--- config.mk ---
export PLATFORM = asap7
export DESIGN_NAME = bat_reg_bank_flat
export DESIGN_NICKNAME = d
export VERILOG_FILES = /design/src/rtl/bat_reg_bank_if.sv /design/src/rtl/bat_reg_bank.sv /design/src/flat_wrapper.sv
export SDC_FILE = /design/constraint.sdc
export NUM_CORES = 1
export LEC_CHECK = 0
export ABC_AREA = 0
export ABC_CLOCK_PERIOD_IN_PS = 225
export BUFFER_PORTS_ARGS = -buffer_cell BUFx2_ASAP7_75t_R
export CORE_MARGIN = 1
export CORE_UTILIZATION = 35
export CORNER = BC
export CTS_BUF_LIST = BUFx8_ASAP7_75t_R BUFx16f_ASAP7_75t_R
export CTS_CLUSTER_SIZE = 8
export DETAILED_ROUTE_END_ITERATION = 7
export PLACE_DENSITY_LB_ADDON = 0.15
export SLEW_MARGIN = 0
export SYNTH_ARGS = -nofsm -noshare
export SYNTH_HDL_FRONTEND = slang
export SYNTH_SLANG_ARGS = --single-unit
--- constraint.sdc ---
# times in ps, capacitances in fF
create_clock -name clk -period 225 [get_ports clk]
set_input_delay 33.75 -clock clk [delete_from_list [all_inputs] [get_ports clk]]
set_output_delay 33.75 -clock clk [all_outputs]
set_load 2 [all_outputs]
--- src/rtl/bat_reg_bank_if.sv ---
// bat_reg_bank_if: bus, ALU-read, count and move signals of the register bank.
// master drives the requests; slave (the bank) drives bus_out/bus_oe, alu_a/alu_b and move_busy/move_done.
interface bat_reg_bank_if #(parameter int WIDTH = 16, parameter int NREGS = 8);
  localparam int SEL_W = $clog2(NREGS);
  logic [WIDTH-1:0] bus_in, bus_out, alu_a, alu_b;
  logic             bus_oe, load, drive, cnt, cnt_dn, move_req, move_busy, move_done;
  logic [SEL_W-1:0] load_sel, drive_sel, cnt_sel, a_sel, b_sel, move_src, move_dst;
  modport master (
    output bus_in, load, load_sel, drive, drive_sel, cnt, cnt_dn, cnt_sel,
           a_sel, b_sel, move_req, move_src, move_dst,
    input  bus_out, bus_oe, alu_a, alu_b, move_busy, move_done
  );
  modport slave (
    input  bus_in, load, load_sel, drive, drive_sel, cnt, cnt_dn, cnt_sel,
           a_sel, b_sel, move_req, move_src, move_dst,
    output bus_out, bus_oe, alu_a, alu_b, move_busy, move_done
  );
endinterface

--- src/rtl/bat_reg_bank.sv ---
// bat_reg_bank: NREGS x WIDTH register bank with bus load/drive, two ALU operand reads,
// optional up/down counting (macro BAT_REG_BANK_COUNT_EN) and a 3-step register move FSM.
// Ports: clk, rst_n (async active-low), bus (bat_reg_bank_if.slave).
module bat_reg_bank #(
  parameter int WIDTH = 16,
  parameter int NREGS = 8
) (
  input logic           clk,
  input logic           rst_n,
  bat_reg_bank_if.slave bus
);
  localparam int SEL_W = $clog2(NREGS);
  localparam logic [SEL_W:0] N = (SEL_W+1)'(NREGS);
  typedef enum logic [1:0] {IDLE, FETCH, WRITE, DONE} state_t;
  state_t           st;
  logic [WIDTH-1:0] regs [NREGS];
  logic [WIDTH-1:0] tmp;
  logic [SEL_W-1:0] src, dst;
  logic             busy, done;

  function automatic logic ok(input logic [SEL_W-1:0] s);
    return {1'b0, s} < N;
  endfunction

  function automatic logic [WIDTH-1:0] rd(input logic [SEL_W-1:0] s);
    return ok(s) ? regs[s] : '0;
  endfunction

  assign bus.alu_a     = rd(bus.a_sel);
  assign bus.alu_b     = rd(bus.b_sel);
  assign bus.bus_oe    = bus.drive;
  assign bus.bus_out   = bus.drive ? rd(bus.drive_sel) : '0;
  assign bus.move_busy = busy;
  assign bus.move_done = done;

  // A request naming an out-of-range register is never accepted, so the move is a no-op.
  always_ff @(posedge clk or negedge rst_n)
    if (!rst_n) begin
      st   <= IDLE;
      src  <= '0;
      dst  <= '0;
      tmp  <= '0;
      busy <= 1'b0;
      done <= 1'b0;
    end else
      case (st)
        IDLE: if (bus.move_req && ok(bus.move_src) && ok(bus.move_dst)) begin
          st   <= FETCH;
          src  <= bus.move_src;
          dst  <= bus.move_dst;
          busy <= 1'b1;
        end
        FETCH: begin
          tmp <= regs[src];
          st  <= WRITE;
        end
        WRITE: begin
          st   <= DONE;
          done <= 1'b1;
        end
        DONE: begin
          st   <= IDLE;
          busy <= 1'b0;
          done <= 1'b0;
        end
      endcase

  // Per-register priority: move write, then load, then count. Out-of-range selects match no index.
  always_ff @(posedge clk or negedge rst_n)
    if (!rst_n)
      for (int i = 0; i < NREGS; i++) regs[i] <= '0;
    else
      for (int i = 0; i < NREGS; i++)
        if (st == WRITE && dst == SEL_W'(i)) regs[i] <= tmp;
        else if (bus.load && bus.load_sel == SEL_W'(i)) regs[i] <= bus.bus_in;
`ifdef BAT_REG_BANK_COUNT_EN
        else if (bus.cnt && bus.cnt_sel == SEL_W'(i))
          regs[i] <= bus.cnt_dn ? regs[i] - WIDTH'(1) : regs[i] + WIDTH'(1);
`endif

`ifndef BAT_REG_BANK_COUNT_EN
  logic unused_cnt;
  assign unused_cnt = ^{bus.cnt, bus.cnt_dn, bus.cnt_sel};
`endif
endmodule

--- src/flat_wrapper.sv ---
// flat-port wrapper written by rule: the top's interface ports become plain ports
module bat_reg_bank_flat 
#(
  parameter int WIDTH = 16,
  parameter int NREGS = 8
)
  (clk, rst_n, bus_bus_in, bus_load, bus_load_sel, bus_drive, bus_drive_sel, bus_cnt, bus_cnt_dn, bus_cnt_sel, bus_a_sel, bus_b_sel, bus_move_req, bus_move_src, bus_move_dst, bus_bus_out, bus_bus_oe, bus_alu_a, bus_alu_b, bus_move_busy, bus_move_done);
  bat_reg_bank_if #(.WIDTH(WIDTH), .NREGS(NREGS)) bus_i ();
  input logic clk;
  input logic rst_n;
  input wire logic [$bits(bus_i.bus_in)-1:0] bus_bus_in;
  input wire logic [$bits(bus_i.load)-1:0] bus_load;
  input wire logic [$bits(bus_i.load_sel)-1:0] bus_load_sel;
  input wire logic [$bits(bus_i.drive)-1:0] bus_drive;
  input wire logic [$bits(bus_i.drive_sel)-1:0] bus_drive_sel;
  input wire logic [$bits(bus_i.cnt)-1:0] bus_cnt;
  input wire logic [$bits(bus_i.cnt_dn)-1:0] bus_cnt_dn;
  input wire logic [$bits(bus_i.cnt_sel)-1:0] bus_cnt_sel;
  input wire logic [$bits(bus_i.a_sel)-1:0] bus_a_sel;
  input wire logic [$bits(bus_i.b_sel)-1:0] bus_b_sel;
  input wire logic [$bits(bus_i.move_req)-1:0] bus_move_req;
  input wire logic [$bits(bus_i.move_src)-1:0] bus_move_src;
  input wire logic [$bits(bus_i.move_dst)-1:0] bus_move_dst;
  output wire logic [$bits(bus_i.bus_out)-1:0] bus_bus_out;
  output wire logic [$bits(bus_i.bus_oe)-1:0] bus_bus_oe;
  output wire logic [$bits(bus_i.alu_a)-1:0] bus_alu_a;
  output wire logic [$bits(bus_i.alu_b)-1:0] bus_alu_b;
  output wire logic [$bits(bus_i.move_busy)-1:0] bus_move_busy;
  output wire logic [$bits(bus_i.move_done)-1:0] bus_move_done;
  assign bus_i.bus_in = bus_bus_in;
  assign bus_i.load = bus_load;
  assign bus_i.load_sel = bus_load_sel;
  assign bus_i.drive = bus_drive;
  assign bus_i.drive_sel = bus_drive_sel;
  assign bus_i.cnt = bus_cnt;
  assign bus_i.cnt_dn = bus_cnt_dn;
  assign bus_i.cnt_sel = bus_cnt_sel;
  assign bus_i.a_sel = bus_a_sel;
  assign bus_i.b_sel = bus_b_sel;
  assign bus_i.move_req = bus_move_req;
  assign bus_i.move_src = bus_move_src;
  assign bus_i.move_dst = bus_move_dst;
  assign bus_bus_out = bus_i.bus_out;
  assign bus_bus_oe = bus_i.bus_oe;
  assign bus_alu_a = bus_i.alu_a;
  assign bus_alu_b = bus_i.alu_b;
  assign bus_move_busy = bus_i.move_busy;
  assign bus_move_done = bus_i.move_done;
  bat_reg_bank #(.WIDTH(WIDTH), .NREGS(NREGS)) u_core (.clk(clk), .rst_n(rst_n), .bus(bus_i));
endmodule
# Word-level counts from Yosys, hierarchy flattened
# Cells that the tools add are included.
# Widths: inputs -> output; s select.
# totals
output_inout_bits,51
ff_bits,154
input_bits,44
word_cells,105
# op_classes
n_eq_ne,18
n_lt_le_gt_ge,4
bitwise_logic,4
reduce_logical,31
muxes,34
# op_table
cell,n
$mux 16,25
$bmux 16 s3,4
$eq 3x3->1 const B,8
$reduce_bool 2->1,10
$ge 4x4->1 const B,4
$logic_and 1x1->1,16
$not 3->4,4
$eq 3x2->1 const B,4
$pmux 2 s4,1
$eq 3x1->1 const B,2
$logic_not 3->1,2
$eq 2x2->1 const B,2
$pmux 1 s2,2
$reduce_and 2->1,2
$eq 2x1->1 const B,1
$logic_not 2->1,1
$mux 2,1
$ne 2x2->1 const B,1
$mux 1,1

# Logic depth before layout (Yosys ltp)
# Gate-level depths: netlist of the first run.
# logic_depth
word_depth,5
ltp_mapped,7
mapped_depth_nobuf,4

# Least setup slack after synthesis of the first run
# No wires, ideal clock.
# synth_path
path_kind,input to output
startpoint,input bus_drive_sel[0]
endpoint,output bus_bus_out[5]
arrival_ps,151.9
path_buffers,2
required_time_ps,191.2
path_slack_ps,39.3
path_stages,6
path_cell_list,BUFx2 BUFx2 NAND2x1 OA211x2 OR3x1 AND3x1
# synth_between
elab_chain_len,5
# synth_lines
item,line,text
start: declaration,flat_wrapper.sv:15,input wire logic [$bits(bus_i.drive_sel)-1:0] bus_drive_sel;
$not 3->4 (not written as such),bat_reg_bank.sv:26,return ok(s) ? regs[s] : '0;
$bmux 16 s3,bat_reg_bank.sv:26,
$mux 16 (not written as such) (2 in a row),bat_reg_bank.sv:26,
$mux 16,bat_reg_bank.sv:32,assign bus.bus_out = bus.drive ? rd(bus.drive_sel) : '0;
end: declaration,flat_wrapper.sv:24,output wire logic [$bits(bus_i.bus_out)-1:0] bus_bus_out;
# Every way passes these cells. The select of a mux whose other input is x is not followed.

# Worst setup path after layout of the first run
# layout_path
startpoint,register u_core.regs[2] (netlist name)
endpoint,output bus_alu_b[2]
# layout_between
elab_chain_len,3
# layout_lines
item,line,text
start: declaration,bat_reg_bank.sv:16,logic [WIDTH-1:0] regs [NREGS];
start signal: indexed assignment,bat_reg_bank.sv:74,if (st == WRITE && dst == SEL_W'(i)) regs[i] <= tmp;
start signal: indexed assignment,bat_reg_bank.sv:75,else if (bus.load && bus.load_sel == SEL_W'(i)) regs[i] <= bus.bus_in;
$bmux 16 s3,bat_reg_bank.sv:26,
$mux 16 (not written as such) (2 in a row),bat_reg_bank.sv:26,
end: declaration,flat_wrapper.sv:27,output wire logic [$bits(bus_i.alu_b)-1:0] bus_alu_b;
# Every way passes these cells. The select of a mux whose other input is x is not followed.

==> results_dict.tcl, run 1 <==
set metrics [dict create \
    status "finished, violations left" \
    violations "negative setup slack" \
    wl_per_cell_um 3.50 \
    syn_area_um2 198 \
    fin_ws_ps -17.3 \
    m2Wirelength_um 2670 \
    grt_max_degree 64 \
    r2r_start "u_core.dst[1]$_DFFE_PN0P_" \
    arrival_ps 209 \
    ant_nets 0 \
    synth_fa_ha_area_frac 0 \
    yosys.area_share.simple 0.248 \
    critPathBufInv 1 \
    cts_made_buffers 17 \
    cts_max_level 4 \
    rsz0062_at_grt "true" \
    ios 95 \
    p_sw_uw 3690 \
    start_util 0.355 \
    slew_violations 0 \
    die_width_um 25.8 \
    period_needed_ps 242 \
    final_cell_mix "288 x OA211x2, 194 x NAND2x1, 162 x BUFx3" \
    finalHoldViolCount 0 \
    synth_comb_area_leader "compound AO/OA/AOI/OAI gates" \
    grt_overflow_total 0 \
    synth_area_leaders "DFFASRHQNx1 29%, OA211x2 17%, NAND2x1 8.6%" \
    synth_area_leader_cell "DFFASRHQNx1" \
    finClkSkew_ps 5.30 \
    area_delta_synth_final_pct 16.5 \
    end_kind "primary output" \
    grt_pass1_vias 15200 \
    synth_compound_area_frac 0.361 \
    synth_cell_types 29 \
    yosys.area_share.xor_xnor 0.000810 \
    synth.top_cell.area_share 0.295 \
    fp-row-count 87 \
    drive_above_1_share 0.356 \
    diodes 0 \
    place_congestion 0.598 \
    vias_per_cell 8.93 \
    routed-wl-m4_um 890 \
    p_per_area_mw_per_mm2 38600 \
    timing.final.crit_share 1.08 \
    cts_max_path_buffers 2 \
    stdcell_count 2072 \
    critical_path.max_fanout 5 \
    seqPwrFrac 0.306 \
    max_stage_delay_ps 56 \
    switching_share 0.414 \
    worst_pin_slew_ps 122 \
    hp-class "primary input to asynchronous set/reset pin" \
    avgSynthCellArea_um2 0.123 \
    placed_cell_area_um2 216 \
    drc 0 \
    rrSetupSlack_ps 8 \
    crit_slowest_cell "DFFASRHQNx1" \
    synth_seq_cells 154 \
    r2r_cells 5 \
    clock.fmax_ghz 4.13 \
    worstPathRequired_ps 191 \
    drt_pass1_iterations 4 \
    root_buffer "BUFx8" \
    final_cell_area_um2 231 \
    cts_tree "built" \
    p_clk_frac 0.140 \
    clk_pin_slew_worst_paths_ps 10 \
    final_nets 1929 \
    die_h_um 25.8 \
    leakagePower_uw 0.121 \
    cp_cell_sequence "NAND2x1 -> OA211x2 -> OR3x1 -> OA21x2 -> BUFx6f" \
    grtUsageTotal 0.128 \
    max-vdd-ir-drop_v 0.00905 \
    yosys_warnings 1 \
    route.m3.wl_um 3520 \
    hpwl_um 4800 \
    relSlewSlack 0.618 \
    grt_pass1_wl_um 10100 \
    start_kind "register" \
    r2r-end "u_core.regs[8]$_DFFE_PN0P_" \
    vias 18500 \
    setup_violations 48 \
    drv_cap 0 \
    yosysSeqAreaShare 0.295 \
    layout_commonest_cell "OA211x2" \
    fin_tns_setup_ps -541 \
    cpLargestDelayFamily "flip-flops" \
    p_int_uw 5220 \
    netlist_instances 1608 \
    io_buffers 89 \
    critPathKind "register to primary output" \
    wl_um 7260 \
    cts_sinks 154 \
    coreArea_um2 558 \
    die-area_um2 665 \
    dp_cells 1958 \
    clk_latency_ps 62 \
    cp.depth 5 \
    drtIter0Drc 567 \
    combPwrFrac 0.554 \
]
-- power by group through the flow --
stage	Sequential, uW	Combinational [uW]	Clock (uW)
3_3_place_gp	2800	4380	0
2_1_floorplan	2480	3950	0
5_1_grt	2760	5120	1300
3_5_place_dp	2800	4410	0
6_report	2730	4940	1250
4_1_cts	2710	4830	1260
-- cell usage after synthesis --
| library cell | n |
|---|---|
| BUFx2 | 152 |
| INVx6 | 1 |
| AO22x1 | 32 |
| OA31x2 | 16 |
| OR5x2 | 2 |
| OR3x1 | 80 |
| DFFASRHQNx1 | 154 |
| BUFx6f | 5 |
| NAND2x1 | 194 |
| XOR2x2 | 1 |
| AND4x2 | 5 |
| AND2x2 | 3 |
| OA211x2 | 288 |
| AND3x1 | 17 |
| OR5x1 | 34 |
| OR4x1 | 64 |
| NAND2x2 | 2 |
| INVx1 | 115 |
| AOI21x1 | 127 |
| AO21x1 | 137 |
| OR4x2 | 4 |
| AND5x2 | 4 |
| NOR2x1 | 106 |
| OA21x2 | 33 |
| AND4x1 | 6 |
| TIEHIx1 | 1 |
| BUFx3 | 22 |
| OR2x2 | 2 |
| INVx2 | 1 |
-- logic make-up after synthesis --
group	after synthesis
and+or+nand+nor	523
DFF	154
other	1
AOI/OAI and AO/OA	633
buffers and inverters	296
xor gates and xnor gates	1
-- metrics by stage --
stage               utilization  power, uW  hold slack, ps  setup WS [ps]
floorplan                     -       6430            16.8           39.3
global placement          0.386       7180            48.0          -2.32
detailed placement        0.386       7210            48.0          -2.08
CTS                       0.412       8800            2.62          -22.4
global route              0.413       9170            3.71          -26.4
finish                    0.413       8910            5.91          -17.3
-- what timing repair did --
action	in CTS	in global routing
setup endpoints to repair	48	48
pin swaps	155	66
gates cloned	0	0
hold buffers	22	0
setup buffers	49	11
gates resized for setup	58	3
hold endpoints to repair	44	0
-- sequential cells by signal (all words and copies together), names as in the netlist --
| register | cells |
|---|---|
| u_core.st | 2 |
| u_core.dst | 3 |
| u_core.bus.move_busy | 1 |
| u_core.bus.move_done | 1 |
| u_core.src | 3 |
| u_core.regs | 128 |
| u_core.tmp | 16 |
-- worst reg2reg max path: stages, from the launching register on --
cell	delay, ps
DFFASRHQNx1	54
BUFx3	27
OR5x1	35
BUFx3	22
OA211x2	53
AOI21x1	9
-- cell type report --
| type | instances | area (um^2) |
|---|---|---|
| clock buffer | 19 | 5.66 |
| clock inverter | 13 | 0.948 |
| inverter | 117 | 5.21 |
| fill | 2850 | 327 |
| sequential | 154 | 58.4 |
| tie | 154 | 6.74 |
| tap | 174 | 5.07 |
| multi-input combinational | 1157 | 121 |
| timing repair buffer | 284 | 28.1 |
-- layer usage --
metal,share of wire,vias to the layer above,global-route usage
M1,-,6282,-
M2,0.37,10600,0.297
M3,0.49,1497,0.256
M4,0.12,138,0.0416
M5,0.024,0,0.0295
M6,0,0,0
M7,0,-,0
-- worst max-delay path by stage --
stage                                            start              end  slack (ps)
final                       u_core.regs[2]$_DFFE_PN0P_     bus_alu_b[2]         -17
after global routing        u_core.regs[2]$_DFFE_PN0P_     bus_alu_b[2]         -26
after CTS                 u_core.regs[110]$_DFFE_PN0P_  bus_bus_out[14]         -22
after detailed placement                  bus_b_sel[0]    bus_alu_b[13]          -2
after global placement                    bus_b_sel[0]    bus_alu_b[13]          -2
after floorplan                       bus_drive_sel[0]   bus_bus_out[5]          39
(Power assumes the default switching activity.)
==> inputs of run 2 (changes only) <==
==> constraint.sdc (replaced) <==
# times in ps, capacitances in fF
create_clock -name clk -period 225 [get_ports clk]
set_input_delay 33.75 -clock clk [delete_from_list [all_inputs] [get_ports clk]]
set_output_delay 33.75 -clock clk [all_outputs]
set_load 5 [all_outputs]
==> run 2 against run 1 <==
  * The run still ends with negative setup slack unresolved
  * Via count barely moved
  * Sequential power barely moved
  * Register-to-register slack worse by 3 ps
  * Core utilization up 0.13 points
  * Critical path type unchanged
  * Critical endpoint is now bus_bus_out[15]
  * Largest power group unchanged
==> results_dict.tcl, run 2 (same netlist as run 1, synthesis figures left out) <==
set metrics [dict create \
    status "finished, violations left" \
    violations "negative setup slack" \
    diodes 0 \
    grt_pass1_wl_um 10000 \
    die_width_um 25.8 \
    r2r_cells 5 \
    start_kind "register" \
    whs_ps 3.76 \
    wl_um 7200 \
    drc 0 \
    end_kind "primary output" \
    fin_ws_ps -24.2 \
    multi_input_area_um2 121 \
    crit_path_start "u_core.regs[95]$_DFFE_PN0P_" \
    drt_pass1_iterations 6 \
    route.m3.wl_um 3570 \
    vias_per_cell 8.92 \
    largest_reg_flops 128 \
    cts_made_buffers 17 \
    start_util 0.355 \
    crit_slowest_cell "DFFASRHQNx1" \
    setup_violations 48 \
    layout_commonest_cell "OA211x2" \
    worst_pin_slew_ps 133 \
    grtUsageTotal 0.127 \
    cts_max_path_buffers 2 \
    clk_latency_ps 66 \
    clock.fmax_ghz 4.01 \
    cts_tree "built" \
    p_per_area_mw_per_mm2 39000 \
    drv_cap 0 \
    place_congestion 0.602 \
    fin_tns_setup_ps -695 \
    die_h_um 25.8 \
    period_needed_ps 249 \
    hp-class "primary input to register" \
    stdcell_count 2075 \
    root_buffer "BUFx8" \
    worstPathRequired_ps 191 \
    placed_cell_area_um2 215 \
    critical_path.max_fanout 4 \
    r2r_start "u_core.dst[0]$_DFFE_PN0P_" \
    finalHoldViolCount 0 \
    wl_per_cell_um 3.47 \
    drive_above_1_share 0.357 \
    timing.final.crit_share 1.11 \
    routed-wl-m4_um 854 \
    grt_pass1_vias 15300 \
    ant_nets 0 \
    clk_pin_slew_worst_paths_ps 11 \
    die-area_um2 665 \
    rsz0062_at_grt "true" \
    leakagePower_uw 0.122 \
    nFillCells 2989 \
    vias 18500 \
    ios 95 \
    hold-path-cell-count 4 \
    fp-row-count 87 \
    coreArea_um2 558 \
    min-delay-start "bus_move_src[1]" \
    seq_area_um2 58.4 \
    area_delta_synth_final_pct 16.9 \
    max_stage_delay_ps 53 \
    drtIter0Drc 461 \
    io_buffers 89 \
    grt_overflow_total 0 \
    top_register "u_core.regs" \
    cts_max_level 4 \
    relSlewSlack 0.584 \
    final_cell_mix "288 x OA211x2, 193 x NAND2x1, 154 x DFFASRHQNx1, 154 x TIEHIx1, 147 x BUFx3" \
    grt_max_degree 51 \
    finClkSkew_ps 9.85 \
    slew_violations 0 \
    hpwl_um 4820 \
    arrival_ps 215 \
    reg.largest.list "u_core.regs: 128 flops, u_core.tmp: 16 flops" \
    critPathKind "register to primary output" \
    cts_sinks 154 \
    final_nets 1934 \
    cp_cell_sequence "INVx1 -> OA211x2 -> OR3x1 -> AND3x1 -> BUFx3" \
    final_cell_area_um2 231 \
    m2Wirelength_um 2600 \
    max-vdd-ir-drop_v 0.0103 \
    dp_cells 1955 \
]
run 2: cell types whose count changed in the layout (fill, tap and decap cells not counted), moves of 2 or more:
cell    change
BUFx24      -2
BUFx3      -15
BUFx6f     +22
INVx3       +3
INVx4       -4
run 2: layout make-up:
class	instances	area share
Inverter	117	0.0225
Multi-Input combinational cell	1157	0.522
Clock inverter	12	0.00328
Tap cell	174	0.0219
Tie cell	154	0.0291
Sequential cell	154	0.252
Clock buffer	18	0.0237
Timing Repair Buffer	289	0.126
run 2: repair_timing:
action,in CTS,in global routing
setup endpoints to repair,48,48
resized for setup,112,4
gates cloned,0,0
pin swaps,120,52
setup buffers,47,21
endpoints found under the hold margin,31,0
hold buffers,22,0
run 2: through the flow:
| stage | utilization | setup slack (ps) | power, uW |
|---|---|---|---|
| global route | 0.415 | -30.8 | 9290 |
| detailed placement | 0.385 | 1.33 | 7280 |
| finish | 0.415 | -24.2 | 9030 |
| CTS | 0.411 | -26.6 | 8870 |
| floorplan | - | 32.2 | 6540 |
| global placement | 0.385 | 2.82 | 7240 |
run 2: worst max-delay path: cells and delay by family, from the launching register on:
family / cells / cell delay (ps)
AOI/OAI and AO/OA: 1 / 23
DFF: 1 / 53
buffers and inverters: 2 / 32
and+or+nand+nor: 2 / 39
run 2: metal layers:
layer / GRT usage / part of all wire / up-vias
M1: - / - / 6290
M2: 0.291 / 0.36 / 10600
M3: 0.262 / 0.50 / 1482
M4: 0.0386 / 0.12 / 145
M5: 0.0267 / 0.024 / 2
M6: 0 / 0.00042 / 0
M7: 0 / 0 / -
run 2: where the power goes:
group | total, uW | switching, uW | internal [uW]
logic | 5100 | 2460 | 2640
clock network | 1200 | 483 | 722
registers | 2720 | 838 | 1890
run 2: worst paths after layout:
kind | to | slack [ps]
worst max-delay path | bus_bus_out[15] | -24
min in group asynchronous | u_core.tmp[5]$_DFFE_PN0P_ | 8
worst min-delay path | u_core.src[1]$_DFFE_PN0P_ | 4
max in group asynchronous | u_core.tmp[3]$_DFFE_PN0P_ | 161
worst max register to register | u_core.regs[11]$_DFFE_PN0P_ | 5
worst min register to register | u_core.bus.move_busy$_DFFE_PN0P_ | 48
==> inputs of run 3 (changes only) <==
--- a/config.mk
+++ b/config.mk
@@ -6,8 +6,9 @@
 export NUM_CORES = 1
 export LEC_CHECK = 0
 export ABC_AREA = 0
-export ABC_CLOCK_PERIOD_IN_PS = 225
+export ABC_CLOCK_PERIOD_IN_PS = 200
 export BUFFER_PORTS_ARGS = -buffer_cell BUFx2_ASAP7_75t_R
+export CORE_ASPECT_RATIO = 0.6
 export CORE_MARGIN = 1
 export CORE_UTILIZATION = 35
 export CORNER = BC
==> constraint.sdc (replaced) <==
# times in ps, capacitances in fF
create_clock -name clk -period 200 [get_ports clk]
set_input_delay 30 -clock clk [delete_from_list [all_inputs] [get_ports clk]]
set_output_delay 30 -clock clk [all_outputs]
set_load 5 [all_outputs]
==> run 3 against run 2 <==
  * The flow still finishes with violations (negative setup slack)
  * Clock skew is 4.7 ps lower
  * Clock-buffer cell count is 4 higher
  * Largest power group unchanged
  * Total power is 25% higher
  * Register-to-register slack hardly changed
  * Sequential power hardly changed
==> results_dict.tcl, run 3 (same netlist as run 1, synthesis figures left out) <==
set metrics [dict create \
    status "finished, violations left" \
    violations "negative setup slack" \
    max-vdd-ir-drop_v 0.0128 \
    relSlewSlack 0.667 \
    fin_ws_ps -43.5 \
    drv_cap 0 \
    clock.fmax_ghz 4.11 \
    end_kind "primary output" \
    top_register "u_core.regs" \
    setup_violations 48 \
    hp-class "primary input to register" \
    diodes 0 \
    cp_cell_sequence "INVx1 -> OA211x2 -> OR3x1 -> AND3x1 -> BUFx3" \
    drc 0 \
    max_stage_delay_ps 58 \
    place_ws_ps -21.4 \
    m2Wirelength_um 3080 \
    clk_latency_ps 62 \
    ant_nets 0 \
    root_buffer "BUFx8" \
    coreArea_um2 555 \
    largest_reg_flops 128 \
    final_cell_area_um2 242 \
    die_h_um 20.4 \
    vias 19000 \
    grt_pass1_vias 14900 \
    timing.final.crit_share 1.22 \
    cts_tree "built" \
    cts_max_path_buffers 2 \
    hold-path-cell-count 4 \
    leakagePower_uw 0.133 \
    reg.largest.list "u_core.regs: 128 flops, u_core.tmp: 16 flops" \
    p_int_uw 6500 \
    fin_tns_setup_ps -1759 \
    fp-row-count 67 \
    grt_max_degree 47 \
    clk_pin_slew_worst_paths_ps 11 \
    slew_violations 0 \
    p_clk_frac 0.126 \
    crit_slowest_cell "DFFASRHQNx1" \
    final_nets 2005 \
    ios 95 \
    worst_pin_slew_ps 107 \
    vias_per_cell 8.90 \
    final_core_util 0.436 \
    rsz0062_at_grt "true" \
    cts_made_buffers 17 \
    finClkSkew_ps 5.19 \
    die-area_um2 668 \
    switching_share 0.424 \
    cts_max_level 4 \
    start_util 0.357 \
    critPathBufInv 2 \
    hpwl_um 5440 \
    wl_um 7320 \
    placed_cell_area_um2 218 \
    drive_above_1_share 0.402 \
    final_cell_mix "288 x OA211x2, 187 x NAND2x1, 168 x BUFx3" \
    period_needed_ps 244 \
    cts_sinks 154 \
    routed-wl-m4_um 1370 \
    min-delay-start "bus_bus_in[9]" \
    finalHoldViolCount 0 \
    p_sw_uw 4780 \
    cpLargestDelayFamily "flip-flops" \
    worstPathRequired_ps 170 \
    rrSetupSlack_ps 3 \
    io_buffers 89 \
    route.m3.wl_um 2770 \
    drtIter0Drc 544 \
    drt_pass1_iterations 4 \
    layout_commonest_cell "OA211x2" \
    r2r_start "u_core.dst[0]$_DFFE_PN0P_" \
    combPwrFrac 0.632 \
    grt_overflow_total 0 \
    seqPwrFrac 0.242 \
    arrival_ps 214 \
    grtUsageTotal 0.128 \
    grt_pass1_wl_um 10100 \
    wl_per_cell_um 3.42 \
    critPathKind "register to primary output" \
    r2r_cells 4 \
    die_width_um 32.7 \
    critical_path.max_fanout 4 \
    start_kind "register" \
    r2r-end "u_core.regs[119]$_DFFE_PN0P_" \
    place_congestion 0.614 \
    p_per_area_mw_per_mm2 46700 \
    area_delta_synth_final_pct 22.0 \
    hold_end "u_core.regs[9]$_DFFE_PN0P_" \
]
-- run 3: changes by cell type in the layout (fill, tap and decap cells not counted), sizes merged --
cell | previous run | this run
BUF | 307 | 381
INV | 129 | 126
OR4 | 68 | 69
-- run 3: worst register-to-register path, stage delays in order, from the launching register on --
cell and delay, ps:
DFFASRHQNx1 53, NAND2x1 19, OR4x2 52, OA211x2 45
AOI21x1 9
-- run 3: power by group through the flow --
stage               combinational, uW  clock (uW)  sequential (uW)
global placement                 5600           0             3070
global route                     7340        1460             2740
finish                           7130        1430             2730
detailed placement               5640           0             3080
CTS                              6930        1430             2720
floorplan                        4570           0             2790
-- run 3: timing repair --
item                                    CTS  global route
endpoints found under the setup margin  102           103
hold endpoints to repair                 40             0
hold buffers                             28             0
gates resized for setup                 141            19
gates cloned                              0             1
setup buffers                            93             9
pin swaps                                81            80
-- run 3: layer usage --
layer | up-vias | GRT usage | share of wire
M7 | - | 0 | 0
M6 | 2 | 0 | 0.00041
M5 | 8 | 0.0151 | 0.014
M4 | 118 | 0.0708 | 0.19
M3 | 1886 | 0.194 | 0.38
M2 | 10600 | 0.354 | 0.42
M1 | 6436 | - | -
-- run 3: worst max path at each step --
stage                     depth (start not counted)  slack, ps                         from               to
after floorplan                                   6         15             bus_drive_sel[0]   bus_bus_out[5]
after global placement                            6        -22                 bus_b_sel[0]    bus_alu_b[10]
after detailed placement                          6        -21                 bus_b_sel[0]    bus_alu_b[10]
after CTS                                         5        -44  u_core.regs[94]$_DFFE_PN0P_  bus_bus_out[14]
after global routing                              5        -49  u_core.regs[92]$_DFFE_PN0P_  bus_bus_out[12]
final                                             5        -44  u_core.regs[92]$_DFFE_PN0P_  bus_bus_out[12]
-- run 3: through the flow --
step,total power (uW),hold slack (ps),instances
3_5_place_dp,8720,37.1,1983
6_report,11300,2.45,2141
5_1_grt,11500,0.669,2141
4_1_cts,11100,0.300,2135
2_1_floorplan,7350,13.1,1761
3_3_place_gp,8670,36.0,1983
-- run 3: final cells by class --
cell class	instances	area [um^2]
tie	154	6.74
multi-input combinational	1158	121
tap	168	4.90
timing repair buffer	359	38.0
fill	2847	313
clock inverter	9	0.583
inverter	117	5.73
sequential	154	58.4
clock buffer	22	6.18
